Note: the PDK is modified. The flow below ran on IHP SG13G2 with a modified .lib file, in which the cells' delays, pin capacitances and power were randomly rescaled. The results are therefore not those of the original IHP SG13G2. The other PDK files (.lef, .gds, wire RC) are unchanged.

## src/rtl/i2s_tx_serializer_fifo.sv

```systemverilog
// FIFO-fed serial audio transmitter: Philips I2S, left/right-justified and TDM framing
// with 16/32-bit slots, mono duplication, and sticky overflow/underrun flags.
module i2s_tx_serializer_fifo #(
  parameter int SAMPLE_W = 32,
  parameter int DEPTH    = 8,
  parameter int NCH      = 4
) (
  input  logic                       clk,
  input  logic                       rst,
  input  logic                       bit_en,
  input  logic                       wen,
  input  logic [SAMPLE_W-1:0]        din,
  input  logic [1:0]                 standard,
  input  logic                       frame_size,
  input  logic                       stereo,
  input  logic                       clr_flags,
  output logic                       dout,
  output logic                       ws,
  output logic                       full,
  output logic                       empty,
  output logic [$clog2(DEPTH):0]     level,
  output logic                       overflow,
  output logic                       underrun
);

  localparam int AW = $clog2(DEPTH);
  localparam int LW = AW + 1;

  localparam logic [1:0] STD_PHILIPS = 2'b00;
  localparam logic [1:0] STD_RJ      = 2'b10;
  localparam logic [1:0] STD_TDM     = 2'b11;

  typedef enum logic {ST_IDLE, ST_RUN} state_t;

  state_t state_q, state_d;

  // FIFO storage and bookkeeping
  logic [SAMPLE_W-1:0] mem_q [DEPTH];
  logic [AW-1:0]       wr_ptr_q, rd_ptr_q;
  logic [LW-1:0]       count_q, count_d;
  logic                wr_acc, pop;

  // Serializer state; cfg registers hold the per-frame snapshot of the controls
  logic [4:0]          bit_q, bit_d;
  logic [2:0]          slot_q, slot_d;
  logic [1:0]          std_q, std_d;
  logic                s32_q, s32_d;
  logic                stereo_q, stereo_d;
  logic [SAMPLE_W-1:0] word_q, word_d;
  logic [31:0]         sr_q, sr_d;
  logic                dout_q, dout_d;
  logic                ws_q, ws_d;
  logic                ovf_q, ovf_d;
  logic                und_q, und_d;

  logic                frame_start;
  logic [1:0]          cur_std;
  logic                cur_s32, cur_stereo;
  logic                last_bit, last_slot, reuse;
  logic                advance, load, underrun_evt;
  logic [SAMPLE_W-1:0] load_word;
  logic [31:0]         img;
  logic                ws_val;

  // Place a word into a 32-bit slot image with slot bit 0 at image bit 31.
  function automatic logic [31:0] align_word(input logic [SAMPLE_W-1:0] w,
                                             input logic rj, input logic s32);
    logic [63:0] ext;
    logic [31:0] zext;
    ext = '0;
    ext[63 -: SAMPLE_W] = w;
    zext = '0;
    zext[SAMPLE_W-1:0] = w;
    align_word = ext[63:32];
    if (rj) begin
      if (s32) begin
        align_word = zext;
      end else if (SAMPLE_W <= 16) begin
        align_word = zext << 16;
      end
    end
  endfunction

  assign full   = (count_q == LW'(DEPTH));
  assign empty  = (count_q == '0);
  assign level  = count_q;
  assign wr_acc = wen && !full;

  // Controls are taken live at slot 0 bit 0 and frozen for the rest of the frame.
  assign frame_start = (bit_q == 5'd0) && (slot_q == 3'd0);
  assign cur_std     = frame_start ? standard   : std_q;
  assign cur_s32     = frame_start ? frame_size : s32_q;
  assign cur_stereo  = frame_start ? stereo     : stereo_q;

  assign last_bit  = cur_s32 ? (bit_q == 5'd31) : (bit_q == 5'd15);
  assign last_slot = (cur_std == STD_TDM) ? (slot_q == 3'(NCH - 1)) : (slot_q == 3'd1);
  assign reuse     = !cur_stereo && (cur_std != STD_TDM) && (slot_q == 3'd1);

  assign advance      = bit_en && ((state_q == ST_RUN) || !empty);
  assign load         = advance && (bit_q == 5'd0);
  assign pop          = load && !reuse && !empty;
  assign underrun_evt = load && !reuse && empty;

  assign load_word = reuse ? word_q : (empty ? '0 : mem_q[rd_ptr_q]);
  assign img       = align_word(load_word, cur_std == STD_RJ, cur_s32);

  // Philips leads the left/right level by one bit; TDM pulses on the frame's last bit.
  always_comb begin
    ws_val = 1'b0;
    case (cur_std)
      STD_PHILIPS: ws_val = (slot_q == 3'd0) ? last_bit : !last_bit;
      STD_TDM:     ws_val = last_slot && last_bit;
      default:     ws_val = (slot_q == 3'd1);
    endcase
  end

  assign count_d = count_q + LW'(wr_acc) - LW'(pop);

  always_comb begin
    state_d  = state_q;
    bit_d    = bit_q;
    slot_d   = slot_q;
    std_d    = std_q;
    s32_d    = s32_q;
    stereo_d = stereo_q;
    word_d   = word_q;
    sr_d     = sr_q;
    dout_d   = dout_q;
    ws_d     = ws_q;
    if (advance) begin
      state_d = ST_RUN;
      if (frame_start) begin
        std_d    = standard;
        s32_d    = frame_size;
        stereo_d = stereo;
      end
      if (bit_q == 5'd0) begin
        dout_d = img[31];
        sr_d   = img << 1;
        if (slot_q == 3'd0) begin
          word_d = load_word;
        end
      end else begin
        dout_d = sr_q[31];
        sr_d   = sr_q << 1;
      end
      ws_d = ws_val;
      if (last_bit) begin
        bit_d  = 5'd0;
        slot_d = last_slot ? 3'd0 : slot_q + 3'd1;
      end else begin
        bit_d = bit_q + 5'd1;
      end
    end
  end

  assign ovf_d = (ovf_q && !clr_flags) || (wen && full);
  assign und_d = (und_q && !clr_flags) || underrun_evt;

  always_ff @(posedge clk) begin
    if (wr_acc) begin
      mem_q[wr_ptr_q] <= din;
    end
  end

  always_ff @(posedge clk) begin
    if (rst) begin
      wr_ptr_q <= '0;
      rd_ptr_q <= '0;
      count_q  <= '0;
    end else begin
      if (wr_acc) wr_ptr_q <= wr_ptr_q + AW'(1);
      if (pop)    rd_ptr_q <= rd_ptr_q + AW'(1);
      count_q <= count_d;
    end
  end

  always_ff @(posedge clk) begin
    if (rst) begin
      state_q  <= ST_IDLE;
      bit_q    <= '0;
      slot_q   <= '0;
      std_q    <= '0;
      s32_q    <= 1'b0;
      stereo_q <= 1'b0;
      word_q   <= '0;
      sr_q     <= '0;
      dout_q   <= 1'b0;
      ws_q     <= 1'b0;
      ovf_q    <= 1'b0;
      und_q    <= 1'b0;
    end else begin
      state_q  <= state_d;
      bit_q    <= bit_d;
      slot_q   <= slot_d;
      std_q    <= std_d;
      s32_q    <= s32_d;
      stereo_q <= stereo_d;
      word_q   <= word_d;
      sr_q     <= sr_d;
      dout_q   <= dout_d;
      ws_q     <= ws_d;
      ovf_q    <= ovf_d;
      und_q    <= und_d;
    end
  end

  assign dout     = dout_q;
  assign ws       = ws_q;
  assign overflow = ovf_q;
  assign underrun = und_q;

endmodule

```

## config.mk

```make
export PLATFORM = ihp-sg13g2
export DESIGN_NAME = i2s_tx_serializer_fifo
export DESIGN_NICKNAME = d
export VERILOG_FILES = /design/src/rtl/i2s_tx_serializer_fifo.sv
export SDC_FILE = /design/constraint.sdc
export NUM_CORES = 1
export LEC_CHECK = 0
export BUFFER_PORTS_ARGS = -buffer_cell sg13g2_buf_1
export CORE_ASPECT_RATIO = 1.75
export CORE_MARGIN = 20
export CORE_UTILIZATION = 62
export CTS_BUF_LIST = sg13g2_buf_8
export CTS_CLUSTER_SIZE = 5
export DETAILED_ROUTE_END_ITERATION = 6
export LIB_FILES = /design/modified/sg13g2_stdcell_typ_1p20V_25C.lib
export PLACE_DENSITY = 0.83
export SYNTH_ARGS = -nofsm -noshare
export SYNTH_HDL_FRONTEND = slang
export SYNTH_SLANG_ARGS = --single-unit
```

## constraint.sdc

```tcl
create_clock -name clk -period 1.9 [get_ports clk]
set_input_delay 0.57 -clock clk [delete_from_list [all_inputs] [get_ports clk]]
set_output_delay 0.57 -clock clk [all_outputs]
set_load 0.01 [all_outputs]
```

## ihp-sg13g2_excerpts/config.mk

```make
# Excerpt of ihp-sg13g2/config.mk
# A value set with ?= is a default, which the design's own settings replace.
export DONT_USE_CELLS += \
sg13g2_lgcp_1 \
sg13g2_sighold \
sg13g2_slgcp_1 \
sg13g2_dfrbp_2
export CORE_MARGIN ?= 17.5
export PLACE_DENSITY ?= 0.65
export MIN_ROUTING_LAYER    ?= Metal2
export MAX_ROUTING_LAYER    ?= Metal5
```

## ihp-sg13g2_excerpts/tech.lef

```lef
# Excerpt of ihp-sg13g2/lef/sg13g2_tech.lef
LAYER Metal2
  TYPE ROUTING ;
  DIRECTION VERTICAL ;
  PITCH 0.48 ;
  WIDTH 0.20 ;
END Metal2
LAYER Metal3
  TYPE ROUTING ;
  DIRECTION HORIZONTAL ;
  PITCH 0.42 ;
  WIDTH 0.20 ;
END Metal3
LAYER Metal4
  TYPE ROUTING ;
  DIRECTION VERTICAL ;
  PITCH 0.48 ;
  WIDTH 0.20 ;
END Metal4
LAYER Metal5
  TYPE ROUTING ;
  DIRECTION HORIZONTAL ;
  PITCH 0.42 ;
  WIDTH 0.20 ;
END Metal5
# Excerpt of ihp-sg13g2/lef/sg13g2_stdcell.lef
SITE CoreSite
  CLASS CORE ;
  SIZE 0.48 BY 3.78 ;
END CoreSite
```

## ihp-sg13g2_excerpts/setRC.tcl

```tcl
# Excerpt of ihp-sg13g2/setRC.tcl
# Resistance in kohm and capacitance in pF, per um of wire. Final timing uses extracted values instead.
set_layer_rc -layer Metal2 -resistance 2.53519E-03 -capacitance 1.69121E-04
set_layer_rc -layer Metal3 -resistance 1.54329E-03 -capacitance 1.82832E-04
set_layer_rc -layer Metal4 -resistance 6.31424E-04 -capacitance 1.66454E-04
set_layer_rc -layer Metal5 -resistance 6.84051E-04 -capacitance 8.57431E-05
set_wire_rc -signal -resistance 2.07259E-03 -capacitance 1.73072E-04
set_wire_rc -clock -resistance 2.48603E-03 -capacitance 1.44812E-04
```

## ihp-sg13g2_excerpts/modified/cells.lib

```liberty
/* Modified .lib (not the original IHP SG13G2 values) */
/* An excerpt, not the whole library; the values are the modified ones that the flow read. Cells:
   for some kinds of gate, the type with the most total area after synthesis of run 1. Some cells of
   the worst setup path after synthesis of run 1 are included. Delay tables are given for some arcs
   of that path, cut to the rows and columns near its slews and loads. Of an arc's conditions, only
   those that set its delay on the path are kept. Further tables are examples, with their first few
   index points only. Other cells, attributes and tables are omitted. */
/* /design/modified/sg13g2_stdcell_typ_1p20V_25C.lib (modified) */
library (sg13g2_stdcell_typ_1p20V_25C) {
  delay_model : table_lookup;
  capacitive_load_unit (1,pf);
  leakage_power_unit : "1pW";
  time_unit : "1ns";
  voltage_unit : "1V";
  nom_voltage : 1.2;
  power_lut_template (POWER_7x7ds1) {
    variable_1 : input_transition_time;
    variable_2 : total_output_net_capacitance;
  }
  lu_table_template (TIMING_DELAY_7x7ds1) {
    variable_1 : input_net_transition;
    variable_2 : total_output_net_capacitance;
  }
  power_lut_template (passive_POWER_7x1ds1) {
    variable_1 : input_transition_time;
  }
  cell (sg13g2_a221oi_1) {
    area : 14.5152;
    cell_leakage_power : 246.255;
    pin (Y) {
      direction : "output";
      function : "!((A1*A2)+(B1*B2)+C1)";
      timing () {
        related_pin : "A1";
        timing_sense : negative_unate;
        timing_type : combinational;
        cell_rise (TIMING_DELAY_7x7ds1) {
          index_1 ("0.0186, 0.0966");
          index_2 ("0.001, 0.0234");
          values ( \
            "0.105722, 0.304277", \
            "0.133786, 0.334422" \
          );
        }
      }
    }
    pin (A1) {
      direction : "input";
      capacitance : 0.00323354;
    }
    pin (A2) {
      direction : "input";
      capacitance : 0.00327269;
    }
    pin (B1) {
      direction : "input";
      capacitance : 0.00318774;
    }
    pin (B2) {
      direction : "input";
      capacitance : 0.00329244;
    }
    pin (C1) {
      direction : "input";
      capacitance : 0.00311293;
    }
  }
  cell (sg13g2_and4_1) {
    area : 14.5152;
    cell_leakage_power : 214.192;
    pin (X) {
      direction : "output";
      function : "(A*B*C*D)";
      timing () {
        related_pin : "A";
        timing_sense : positive_unate;
        timing_type : combinational;
        cell_rise (TIMING_DELAY_7x7ds1) {
          index_1 ("0.0186, 0.0966");
          index_2 ("0.001, 0.0234, 0.039");
          values ( \
            "0.102405, 0.176985, 0.217996", \
            "0.129474, 0.204672, 0.24561" \
          );
        }
      }
    }
    pin (A) {
      direction : "input";
      capacitance : 0.00284372;
    }
    pin (B) {
      direction : "input";
      capacitance : 0.00299495;
    }
    pin (C) {
      direction : "input";
      capacitance : 0.00298943;
    }
    pin (D) {
      direction : "input";
      capacitance : 0.00299898;
    }
  }
  cell (sg13g2_buf_1) {
    area : 7.2576;
    cell_leakage_power : 141.206;
    pin (X) {
      direction : "output";
      function : "A";
      timing () {
        related_pin : "A";
        timing_sense : positive_unate;
        timing_type : combinational;
        cell_rise (TIMING_DELAY_7x7ds1) {
          index_1 ("0.0186, 0.0966, 0.174");
          index_2 ("0.001, 0.0234, 0.039");
          values ( \
            "0.0511919, 0.118774, 0.163658", \
            "0.0854635, 0.153705, 0.198661", \
            "0.106902, 0.175902, 0.220773" \
          );
        }
      }
    }
    pin (A) {
      direction : "input";
      capacitance : 0.00203705;
    }
  }
  cell (sg13g2_dfrbpq_1) {
    area : 48.9888;
    cell_leakage_power : 684.091;
    pin (Q) {
      direction : "output";
      function : "IQ";
      timing () {
        related_pin : "CLK";
        timing_sense : non_unate;
        timing_type : rising_edge;
        cell_rise (TIMING_DELAY_7x7ds1) {
          index_1 ("0.0186, 0.0966, 0.174");
          index_2 ("0.001, 0.0234");
          values ( \
            "0.126613, 0.17946", \
            "0.157045, 0.210359", \
            "0.177837, 0.231053" \
          );
        }
      }
    }
    pin (CLK) {
      direction : "input";
      capacitance : 0.00232653;
      internal_power () {
        rise_power (passive_POWER_7x1ds1) {
          index_1 ("0.0186, 0.0966, 0.174");
          values ( \
            "0.0109363, 0.0105539, 0.01058" \
          );
        }
      }
    }
    pin (D) {
      direction : "input";
      capacitance : 0.00119248;
    }
    pin (RESET_B) {
      direction : "input";
      capacitance : 0.00427279;
    }
    ff (IQ,IQN) {
      clear : "RESET_B'";
      clocked_on : "CLK";
      next_state : "D";
    }
  }
  cell (sg13g2_inv_1) {
    area : 5.4432;
    cell_leakage_power : 85.6844;
    pin (Y) {
      direction : "output";
      function : "!(A)";
      timing () {
        related_pin : "A";
        timing_sense : negative_unate;
        timing_type : combinational;
        cell_rise (TIMING_DELAY_7x7ds1) {
          index_1 ("0.0186, 0.0966, 0.174");
          index_2 ("0.001, 0.0234, 0.039");
          values ( \
            "0.0156292, 0.0645216, 0.0973841", \
            "0.0302734, 0.096808, 0.13098", \
            "0.0375891, 0.122383, 0.16054" \
          );
        }
      }
    }
    pin (A) {
      direction : "input";
      capacitance : 0.00249468;
    }
  }
  cell (sg13g2_mux2_1) {
    area : 18.144;
    cell_leakage_power : 238.949;
    pin (X) {
      direction : "output";
      function : "(!S*A0)+(S*A1)";
      timing () {
        related_pin : "S";
        timing_sense : negative_unate;
        timing_type : combinational;
        when : "(A0 * !A1)";
        cell_fall (TIMING_DELAY_7x7ds1) {
          index_1 ("0.0186, 0.0966");
          index_2 ("0.001, 0.0234");
          values ( \
            "0.176031, 0.259949", \
            "0.21843, 0.302256" \
          );
        }
      }
      internal_power () {
        related_pin : "S";
        rise_power (POWER_7x7ds1) {
          index_1 ("0.0186, 0.0966, 0.174");
          index_2 ("0.001, 0.0234");
          values ( \
            "0.0061722, 0.00643101", \
            "0.00611009, 0.00635578", \
            "0.00608888, 0.00628642" \
          );
        }
      }
    }
    pin (A0) {
      direction : "input";
      capacitance : 0.00305861;
    }
    pin (A1) {
      direction : "input";
      capacitance : 0.00317307;
    }
    pin (S) {
      direction : "input";
      capacitance : 0.00555534;
    }
  }
  cell (sg13g2_nand2_1) {
    area : 7.2576;
    cell_leakage_power : 125.931;
    pin (Y) {
      direction : "output";
      function : "!(A*B)";
    }
    pin (A) {
      direction : "input";
      capacitance : 0.00253962;
    }
    pin (B) {
      direction : "input";
      capacitance : 0.00262075;
    }
  }
  cell (sg13g2_nand2b_1) {
    area : 9.072;
    pin (Y) {
      direction : "output";
      function : "!(!A_N*B)";
      timing () {
        related_pin : "A_N";
        timing_sense : positive_unate;
        timing_type : combinational;
        cell_fall (TIMING_DELAY_7x7ds1) {
          index_1 ("0.0186, 0.0966");
          index_2 ("0.001, 0.0234");
          values ( \
            "0.0651563, 0.165033", \
            "0.0986524, 0.199146" \
          );
        }
      }
    }
    pin (A_N) {
      direction : "input";
      capacitance : 0.00197312;
    }
    pin (B) {
      direction : "input";
      capacitance : 0.00266233;
    }
  }
  cell (sg13g2_nor2_1) {
    area : 7.2576;
    cell_leakage_power : 97.8497;
    pin (Y) {
      direction : "output";
      function : "!(A+B)";
    }
    pin (A) {
      direction : "input";
      capacitance : 0.00294946;
    }
    pin (B) {
      direction : "input";
      capacitance : 0.00283149;
    }
  }
  cell (sg13g2_nor3_1) {
    area : 9.072;
    pin (Y) {
      direction : "output";
      function : "!(A+B+C)";
      timing () {
        related_pin : "C";
        timing_sense : negative_unate;
        timing_type : combinational;
        cell_rise (TIMING_DELAY_7x7ds1) {
          index_1 ("0.0186, 0.0966");
          index_2 ("0.001, 0.0234");
          values ( \
            "0.0483736, 0.225195", \
            "0.0703366, 0.251082" \
          );
        }
      }
    }
    pin (A) {
      direction : "input";
      capacitance : 0.00292065;
    }
    pin (B) {
      direction : "input";
      capacitance : 0.00293159;
    }
    pin (C) {
      direction : "input";
      capacitance : 0.0028118;
    }
  }
  cell (sg13g2_o21ai_1) {
    area : 9.072;
    cell_leakage_power : 150.702;
    pin (Y) {
      direction : "output";
      function : "!((A1+A2)*B1)";
      timing () {
        related_pin : "B1";
        timing_sense : negative_unate;
        timing_type : combinational;
        when : "(!A1 * A2)";
        cell_fall (TIMING_DELAY_7x7ds1) {
          index_1 ("0.0186, 0.0966");
          index_2 ("0.001, 0.0234");
          values ( \
            "0.0305325, 0.125421", \
            "0.0513187, 0.164905" \
          );
        }
      }
      internal_power () {
        related_pin : "B1";
        rise_power (POWER_7x7ds1) {
          index_1 ("0.0186, 0.0966, 0.174");
          index_2 ("0.001, 0.0234, 0.039");
          values ( \
            "0.00115651, 0.00150723, 0.00150202", \
            "0.00105178, 0.00134604, 0.00137266", \
            "0.00115304, 0.00124726, 0.00134038" \
          );
        }
      }
    }
    pin (A1) {
      direction : "input";
      capacitance : 0.00367499;
    }
    pin (A2) {
      direction : "input";
      capacitance : 0.00364125;
    }
    pin (B1) {
      direction : "input";
      capacitance : 0.0034985;
    }
  }
  cell (sg13g2_or2_1) {
    area : 9.072;
    cell_leakage_power : 174.64;
    pin (X) {
      direction : "output";
      function : "(A+B)";
      timing () {
        related_pin : "A";
        timing_sense : positive_unate;
        timing_type : combinational;
        cell_rise (TIMING_DELAY_7x7ds1) {
          index_1 ("0.0186, 0.0966, 0.174");
          index_2 ("0.001, 0.0234");
          values ( \
            "0.0766587, 0.166384", \
            "0.127201, 0.217638", \
            "0.159796, 0.251415" \
          );
        }
      }
    }
    pin (A) {
      direction : "input";
      capacitance : 0.00202437;
    }
    pin (B) {
      direction : "input";
      capacitance : 0.00188364;
    }
  }
  cell (sg13g2_tiehi) {
    area : 7.2576;
    cell_leakage_power : 56.3241;
    pin (L_HI) {
      direction : "output";
      function : "1";
    }
  }
  cell (sg13g2_xnor2_1) {
    area : 14.5152;
    cell_leakage_power : 255.145;
    pin (Y) {
      direction : "output";
      function : "!(A^B)";
      timing () {
        related_pin : "A";
        timing_sense : non_unate;
        timing_type : combinational;
        cell_rise (TIMING_DELAY_7x7ds1) {
          index_1 ("0.0186, 0.0966, 0.174");
          index_2 ("0.001, 0.0234, 0.039");
          values ( \
            "0.070171, 0.240475, 0.356488", \
            "0.1057, 0.281972, 0.398454", \
            "0.127771, 0.317813, 0.435301" \
          );
        }
      }
    }
    pin (A) {
      direction : "input";
      capacitance : 0.00466609;
    }
    pin (B) {
      direction : "input";
      capacitance : 0.0042233;
    }
  }
}
```

The following results are with the modified .lib, not the original.
---- After elaboration in Yosys (flattened, before gate mapping) ----
Memory sizes are Yosys's and may differ from the RTL's. A register that Yosys moved wholly into a read port is not among the register bits.
Cells that the tools add are included.
storage, ports and cells
  word-level logic and storage cells ...... 74
  bits in writable memories ............... 256
  memory bits (read-only) ................. 0
  register bits after elaboration ......... 91
  output and inout bits ................... 10
  bits in latches ......................... 0
  memories ................................ 1
  bits of input ports ..................... 41
operators by class
  multiplexer cells ....................... 17
  reduce and logical (&&, ||, !) cells .... 28
  bitwise gates (word level) .............. 0
  add/sub/neg operators ................... 6
  div/mod/pow operators ................... 0
  shift-type cells ........................ 0
  $lt $le $gt $ge ......................... 0
  multiply operators ...................... 0
  eq/ne operators ......................... 7
memory list
  memory  depth  bits a word  rd ports  clocked after memory_dff  write ports  RTL line  text
  mem_q   8      32           1         1                         1            38        logic [SAMPLE_W-1:0] mem_q [DEPTH];
operators with widths
  cell                                                                   number
  32-bit two-way mux                                                     3
  1-bit logical AND                                                      13
  3-bit by 1-bit adder with 3-bit output, second input constant          3
  3-bit two-way mux                                                      3
  1-bit two-way mux                                                      8
  1-bit logical NOT                                                      6
  5-bit by 1-bit adder with 5-bit output, second input constant          1
  5-bit by 4-bit equality test with 1-bit output, second input constant  1
  5-bit equality test, second input constant                             1
  5-bit logical NOT                                                      1
  5-bit two-way mux                                                      1
  4-bit by 1-bit adder with 4-bit output                                 1
  4-bit equality test, second input constant                             1
  4-bit logical NOT                                                      1
  4-bit by 1-bit subtractor with 4-bit output                            1
  3-bit by 1-bit equality test with 1-bit output, second input constant  1
  3-bit by 2-bit equality test with 1-bit output, second input constant  1
  3-bit logical NOT                                                      1
  1-bit logical OR                                                       3
  3-bit AND reduction                                                    1
  2-bit equality test, second input constant                             1
  2-bit logical NOT                                                      1
  2-bit two-way mux                                                      1
  2-bit != test, second input constant                                   1
  other kinds (2)                                                        2

---- Logic depth before layout (Yosys ltp) ----
Gate-level depths: netlist of run 1.
  depth in word-level cells ............... 11
  depth in mapped cells ................... 10

---- Worst setup path after synthesis of run 1 ----
Ideal clock, no wire load.
  kind .................................... input-to-reg
  start point ............................. input wen
  end point ............................... memory mem_q[2][10]
  slack ................................... 0.355 ns
  setup time .............................. 0.101 ns
  arrival ................................. 1.444 ns
  data required time ...................... 1.799 ns
  buffers on the path ..................... 4
  stages on the path ...................... 8
  cells stage by stage .................... buf_1 > o21ai_1 > buf_2 > nand2b_1 > nor3_1 > buf_2 > buf_8 > mux2_1
on the way
  word-level cells in the longest chain between the ends .. 3
RTL lines
  item                                     RTL line  text
  start: declaration                       11        input logic wen,
  1-bit logical AND                        87        assign wr_acc = wen && !full;
  1-bit two-way mux                        161       if (wr_acc) begin
  1-bit two-way mux (implied by the code)  162       mem_q[wr_ptr_q] <= din;
  end: declaration                         38
No other way between the ends.

---- Final worst setup path of run 1 ----
  start point ............................. register count_q[0] (netlist: level[0])
  end point ............................... memory mem_q[7][24]
on the way
  word-level cells in the longest chain between the ends .. 5
RTL lines
  item                                     RTL line  text
  start: declaration                       40        logic [LW-1:0] count_q, count_d;
  start signal: assignment                 174       count_q <= count_d;
  4-bit equality test                      84        assign full = (count_q == LW'(DEPTH));
  1-bit logical NOT                        87
  1-bit logical AND                        87
  1-bit two-way mux                        161
  1-bit two-way mux (implied by the code)  162
No other way between the ends.

---- Use of the excerpt's cells after synthesis of run 1 ----
cells by type
  cell              number  area of all instances (um^2)
  dfrbpq_1          349     17097.1
  mux2_1            390     7076.2
  o21ai_1           98      889.1
  buf_1             83      602.4
  nand2_1           75      544.3
  a221oi_1          30      435.5
  or2_1             31      281.2
  nor2_1            26      188.7
  nand2b_1          8       72.6
  xnor2_1           5       72.6
  inv_1             11      59.9
  nor3_1            6       54.4
  and4_1            2       29.0
  tiehi             1       7.3
  other types (25)  219     3646.9
  all cells         1334    31057.0

---- Worst setup path after synthesis of run 1, arc by arc ----
Ideal clock, no wire load.
launch
  kind .................................... input-to-reg
  input arrival ........................... 0.5700 ns
arc by arc
  cell      arc     transitions  input slew (ns)  load (pF)  cell delay (ns)  arrival at the output (ns)
  buf_1     A->X    rise->rise   0.0000           0.0187     0.0962           0.6662
  o21ai_1   B1->Y   rise->fall   0.0872           0.0023     0.0554           0.7216
  buf_2     A->X    fall->fall   0.0393           0.0193     0.0982           0.8198
  nand2b_1  A_N->Y  fall->fall   0.0440           0.0088     0.1108           0.9307
  nor3_1    C->Y    fall->rise   0.0679           0.0024     0.0734           1.0041
  buf_2     A->X    rise->rise   0.0683           0.0347     0.1360           1.1402
  buf_8     A->X    rise->rise   0.0838           0.0561     0.1126           1.2528
  mux2_1    S->X    rise->fall   0.0447           0.0012     0.1910           1.4438
end of the path
  arrival ................................. 1.4438 ns
  data required time ...................... 1.7987 ns
  slack ................................... 0.3550 ns

The following results are with the modified .lib, not the original.
==> flow_summary.toml, run 1 <==
[worst_setup_path]
crit_fanout = 8
r2r_start = "level[0]"
end_kind = "flop"
r2r_slack_ns = 0.12
crit_start = "level[0]"
path_class = "reg -> reg"
start_kind = "flop"
crit_required_ns = 2.14
crit_arrival_ns = 2.02

[timing]
drv_fanout = 1
max_freq_mhz = 560.7
fin_worst_skew_ns = 0.01078
setup_ws_ns = 0.1164
finalHoldViolations = 0
tightest_slew_ns = 0.3737
tns_ns = 0
maxSlewHeadroom_pct = 85.10
finalCritPeriodShare_pct = 93.88
setup_violations = 0
period_minus_slack_ns = 1.784
grt_setup_unrepaired = "no"
maxSlewViolCount = 0

[route]
viasPerCell = 6.144
dr.pass1.iters = 5
vias = 11219
wl_per_cell_um = 28.75
drc = 0
drtIter0Drc = 644
postRouteAntennaNets = 0
wirelength_mm = 52.50

[synthesis]
yosys.area.top_type = "dfrbpq_1"
synth.top_cell.area_share_pct = 55.05
ys.flop_type = "dfrbpq_1"
ys_seq_elements = 349
syn_area_um2 = 31060
synth.area.top_cells = "dfrbpq_1 55%, mux2_1 23%, mux4_1 4.2%"
yosysUniqueCellTypes = 39
yosysSeqAreaShare_pct = 55.05
syn_inst = 1334
yosys_warnings = 1
avgSynthCellArea_um2 = 23.28
synth_most_common_cell = "mux2_1"
synthTopCellsByCount = "390 x mux2_1, 349 x dfrbpq_1, 98 x o21ai_1"

[run]
max_cap_viol_count = 0

[die]
die_area_um2 = 70300
core_um2 = 49180
rows = 77
io_pins = 51
die_w_um = 209.2
die_h_um = 336.1
tap_cells = 0
start_util_pct = 63.15

[place]
port-buffer-count = 50
dp_slack_ns = 0.01147
gp_congestion = 0.4969
dp.cells = 1728
dp_hpwl_mm = 38.79

[cts]
h-tree-depth = 4
cts_num_sinks = 349
tritoncts = "built"
cts_hold_buf = 0
ctsRootBufferMaster = "buf_8"
cts_buffers = 87
cts_setup_buffers = 0
cts_resized = 0
clk_latency_ns = 0.35
path_clk_slew_ns = 0.03
clockBufferDepth = 3

[power]
cellLeakagePower_nw = 1157
peakVddDrop_mv = 15.49
p_total_w = 0.02053
internal_power_w = 0.01588
p_sw_w = 0.004651
p_clk_share_pct = 22.7
p_seq_share_pct = 59.8
p_comb_share_pct = 17.4
switching_share_pct = 22.66
power_density_nw_per_um2 = 569.2

[global_routing]
overflow = 0
track_usage_pct = 10.04
grt_max_degree = 17
antenna_found_initial = 0
grt_pass1_vias = 11635
grt_first_pass_wirelength_mm = 82.28

[finish]
fin_cells = 1826
num_antenna_cells = 0
area_delta_synth_final_pct = 16.14
nets = 1858
final_layout_size_suffix_gt1_share_pct = 9.529

[outcome]
violations = "max-fanout violations"
status = "finished with violations"

[min_path]
hold_path.class = "reg -> reg"
holdCritStartpoint = "word_q[28]"
==> kinds of logic (layout without fill, tap and decap cells) <==
family                 Yosys count  count (layout)  synth area share (%)
multiplexers                   424             424                 26.96
buffers and inverters          166             310                 5.556
XOR/XNOR                        10              10                0.4674
flip-flops                     349             349                 55.05
other                            1             349               0.02337
AND/OR/NAND/NOR                231             231                 6.853
AO/OA/AOI/OAI                  153             153                 5.094
==> critical path, cell delays in order, from the launching register on <==
cell	delay [ns]
dfrbpq_1	0.18
or2_1	0.23
o21ai_1	0.35
nor2_2	0.15
nand3_1	0.12
buf_4	0.17
buf_2	0.21
mux2_1	0.27
==> registers in the layout, summed over array words and instances, names as in the netlist, named ones only <==
signal	flops
bit_q	5
overflow	1
level	4
rd_ptr_q	3
word_q	32
s32_q	1
ws	1
underrun	1
mem_q	256
stereo_q	1
state_q	1
sr_q	31
slot_q	3
dout	1
std_q	2
wr_ptr_q	3
==> placed cells by master, fill, tap and decap left out, types with 2 or more instances in the layout <==
cell        n
nor3_1      6
inv_1      12
nor2b_1     7
mux2_1    390
buf_8     110
or2_1      31
nand3b_1   33
nor3_2      2
dfrbpq_1  349
nand2b_1    8
mux4_1     34
a22oi_1     2
buf_4      16
nand2_1    75
nor2_1     26
or3_1       3
nor4_1      7
and4_1      2
or4_1       4
a221oi_1   30
xor2_1      5
and2_1      3
xnor2_1     5
a21oi_1    16
o21ai_1    98
buf_2      40
nand4_1     5
tiehi     349
buf_1     131
a21o_1      6
nand3_1    14
==> area by class of cell <==
class,instances,area (um^2)
sequential,349,17100
fill,1983,13110
multi-input combinational,818,12230
tie,349,2533
clock buffer,97,2288
timing repair buffer,200,1853
inverter,12,67.13
clock inverter,1,5.443
==> power by group through the flow <==
stage	clock, W	sequential [W]	combinational (W)
floorplan	0	0.0121	0.00269
global route	0.00498	0.0124	0.00395
CTS	0.00469	0.0123	0.00355
detailed placement	0	0.0124	0.00351
global placement	0	0.0123	0.00340
finish	0.00467	0.0123	0.00357
==> stage by stage <==
step	area [um^2]	hold WS, ns	utilization, %
4_1_cts	36070	0.2427	73.35
3_3_place_gp	33780	0.2327	68.68
3_5_place_dp	33780	0.2381	68.68
5_1_grt	36070	0.2535	73.35
6_report	36070	0.2418	73.35
2_1_floorplan	33580	0.2248	-
==> final timing paths <==
kind                  endpoint  cells after the start
setup / recovery  mem_q[7][24]                      7
hold / removal      word_q[28]                      2
setup reg to reg  mem_q[7][24]                      7
hold reg to reg     word_q[28]                      2
==> metal layers <==
layer   global-route usage, %  wire length [um]  vias to the layer above
Metal1                      -                 -                     5713
Metal4                 0.4184              1954                        0
Metal3                  13.26             19700                      258
Metal5                      0                 0                        -
Metal2                  28.38             30840                     5248
(Power assumes the default switching activity.)
==> run 2, diff against run 1 <==
- CORE_MARGIN: 20 -> unset
The following results are with the modified .lib, not the original.
==> run 2 against run 1 <==
The run still ends with max-fanout violations unresolved. Sequential power is essentially flat. Critical endpoint is now mem_q[3][11]. Largest cell class unchanged. Largest power group unchanged. Total power increased by 0.45%. Cell count grew 0.33%. Hold slack improved by 0.00060 ns. Sequential share of layout area is 0.16 points lower. Global-route usage rose by 0.52 points.
==> flow_summary.toml, run 2 (same netlist as run 1, synthesis figures left out) <==
[die]
core_um2 = 49040
io_pins = 51
start_util_pct = 63.33
die_h_um = 331.1
die_area_um2 = 67600
rows = 77
tap_cells = 0
die_w_um = 204.2

[finish]
final_common_cell = "mux2_1"
largest_reg_flops = 256
largestRegisters = "mem_q x256, word_q x32, sr_q x31"
n_fill_cell = 1982
num_antenna_cells = 0
nets = 1864
top_register = "mem_q"
final_layout_size_suffix_gt1_share_pct = 9.662
area_delta_synth_final_pct = 16.53
final_cell_mix = "390 x mux2_1, 349 x dfrbpq_1, 349 x tiehi, 134 x buf_1, 113 x buf_8"

[outcome]
status = "finished with violations"
violations = "max-fanout violations"

[power]
cellLeakagePower_nw = 1140
peakVddDrop_mv = 10.72
power_density_nw_per_um2 = 569.8

[worst_setup_path]
slowest_delay_ns = 0.35
crit_required_ns = 2.13
path_buf_inv = 2
crit_arrival_ns = 1.96
end_kind = "flop"
path_class = "reg -> reg"
crit_fanout = 8
critPathTopFamily = "simple AND/OR/NAND/NOR gates"
worstPathCellList = "or2_1, o21ai_1, nor2_2, nand3_1, buf_4, buf_1, mux2_1"
start_kind = "flop"
crit_slowest_cell = "o21ai_1"

[timing]
maxSlewViolCount = 0
grt_setup_unrepaired = "no"
setup_violations = 0
maxSlewHeadroom_pct = 85.01
tightest_slew_ns = 0.3758
drv_fanout = 1
tns_ns = 0
period_minus_slack_ns = 1.730
finalHoldViolations = 0
fin_worst_skew_ns = 0.008469
max_freq_mhz = 578.0
setup_ws_ns = 0.1699
finalCritPeriodShare_pct = 91.06

[cts]
cts_num_sinks = 349
cts_hold_buf = 0
ctsRootBufferMaster = "buf_8"
cts_setup_buffers = 0
clockBufferDepth = 3
cts_buffers = 87
tritoncts = "built"
clk_latency_ns = 0.34
path_clk_slew_ns = 0.03
h-tree-depth = 4
cts_resized = 0

[route]
vias = 11145
wl_metal4_mm = 1.741
metal2_length_mm = 32.05
postRouteAntennaNets = 0
wl_metal3_mm = 19.38
wl_per_cell_um = 29.03
wirelength_mm = 53.19
dr.pass1.iters = 5
viasPerCell = 6.084
drtIter0Drc = 674
drc = 0

[place]
gp_congestion = 0.4553
port-buffer-count = 50
dp_hpwl_mm = 39.61
dp_slack_ns = 0.07476

[global_routing]
track_usage_pct = 10.56
grt_max_degree = 17
overflow = 0
grt_pass1_vias = 11600
grt_first_pass_wirelength_mm = 82.48
antenna_found_initial = 0

[run]
max_cap_viol_count = 0

[min_path]
hold_path.class = "reg -> reg"
run 2: where the power goes:
group / total [W] / switching [W] / internal [W]
clock: 0.00465 / 0.00193 / 0.00272
sequential: 0.0123 / 0.000573 / 0.0117
combinational: 0.00368 / 0.00219 / 0.00149
total: 0.0206 / 0.00469 / 0.0159
run 2: worst paths after layout:
path / end / cells after the start / slack, ns / startpoint
max reg2reg: mem_q[3][11] / 7 / 0.17 / level[0]
min: word_q[1] / 2 / 0.24 / word_q[1]
max: mem_q[3][11] / 7 / 0.17 / level[0]
min reg2reg: word_q[1] / 2 / 0.24 / word_q[1]
run 2: per-stage QoR:
step,std cells,power (W),area (um^2),utilization [%],hold WS (ns)
final,1832,0.02062,36190,73.80,0.2424
after global routing,1832,0.02140,36190,73.80,0.2548
after CTS,1832,0.02060,36190,73.80,0.2433
after detailed placement,1734,0.01596,33890,69.12,0.2375
after global placement,1734,0.01582,33890,69.12,0.2324
after floorplan,1682,0.01481,33580,-,0.2248
run 2: worst register-to-register path: stages (launching register included):
cell and delay (ns):
dfrbpq_1 0.17, or2_1 0.23, o21ai_1 0.35, nor2_2 0.15
nand3_1 0.10, buf_4 0.15, buf_1 0.20, mux2_1 0.27
run 2: routing by layer:
layer   track usage [%]  vias up  part of all wire (%)
Metal5                0        -                 0.030
Metal4           0.1521        2                   3.3
Metal3            13.60      259                    36
Metal2            30.49     5163                    60
Metal1                -     5721                     -
run 2: final cells by class:
class                           instances  area [um^2]  area share (%)
Clock buffer                           97         2288           6.322
Sequential cell                       349        17100           47.24
Multi-Input combinational cell        818        12230           33.79
Tie cell                              349         2533           6.999
Clock inverter                          1        5.443         0.01504
Timing Repair Buffer                  206         1972           5.450
Inverter                               12        67.13          0.1855
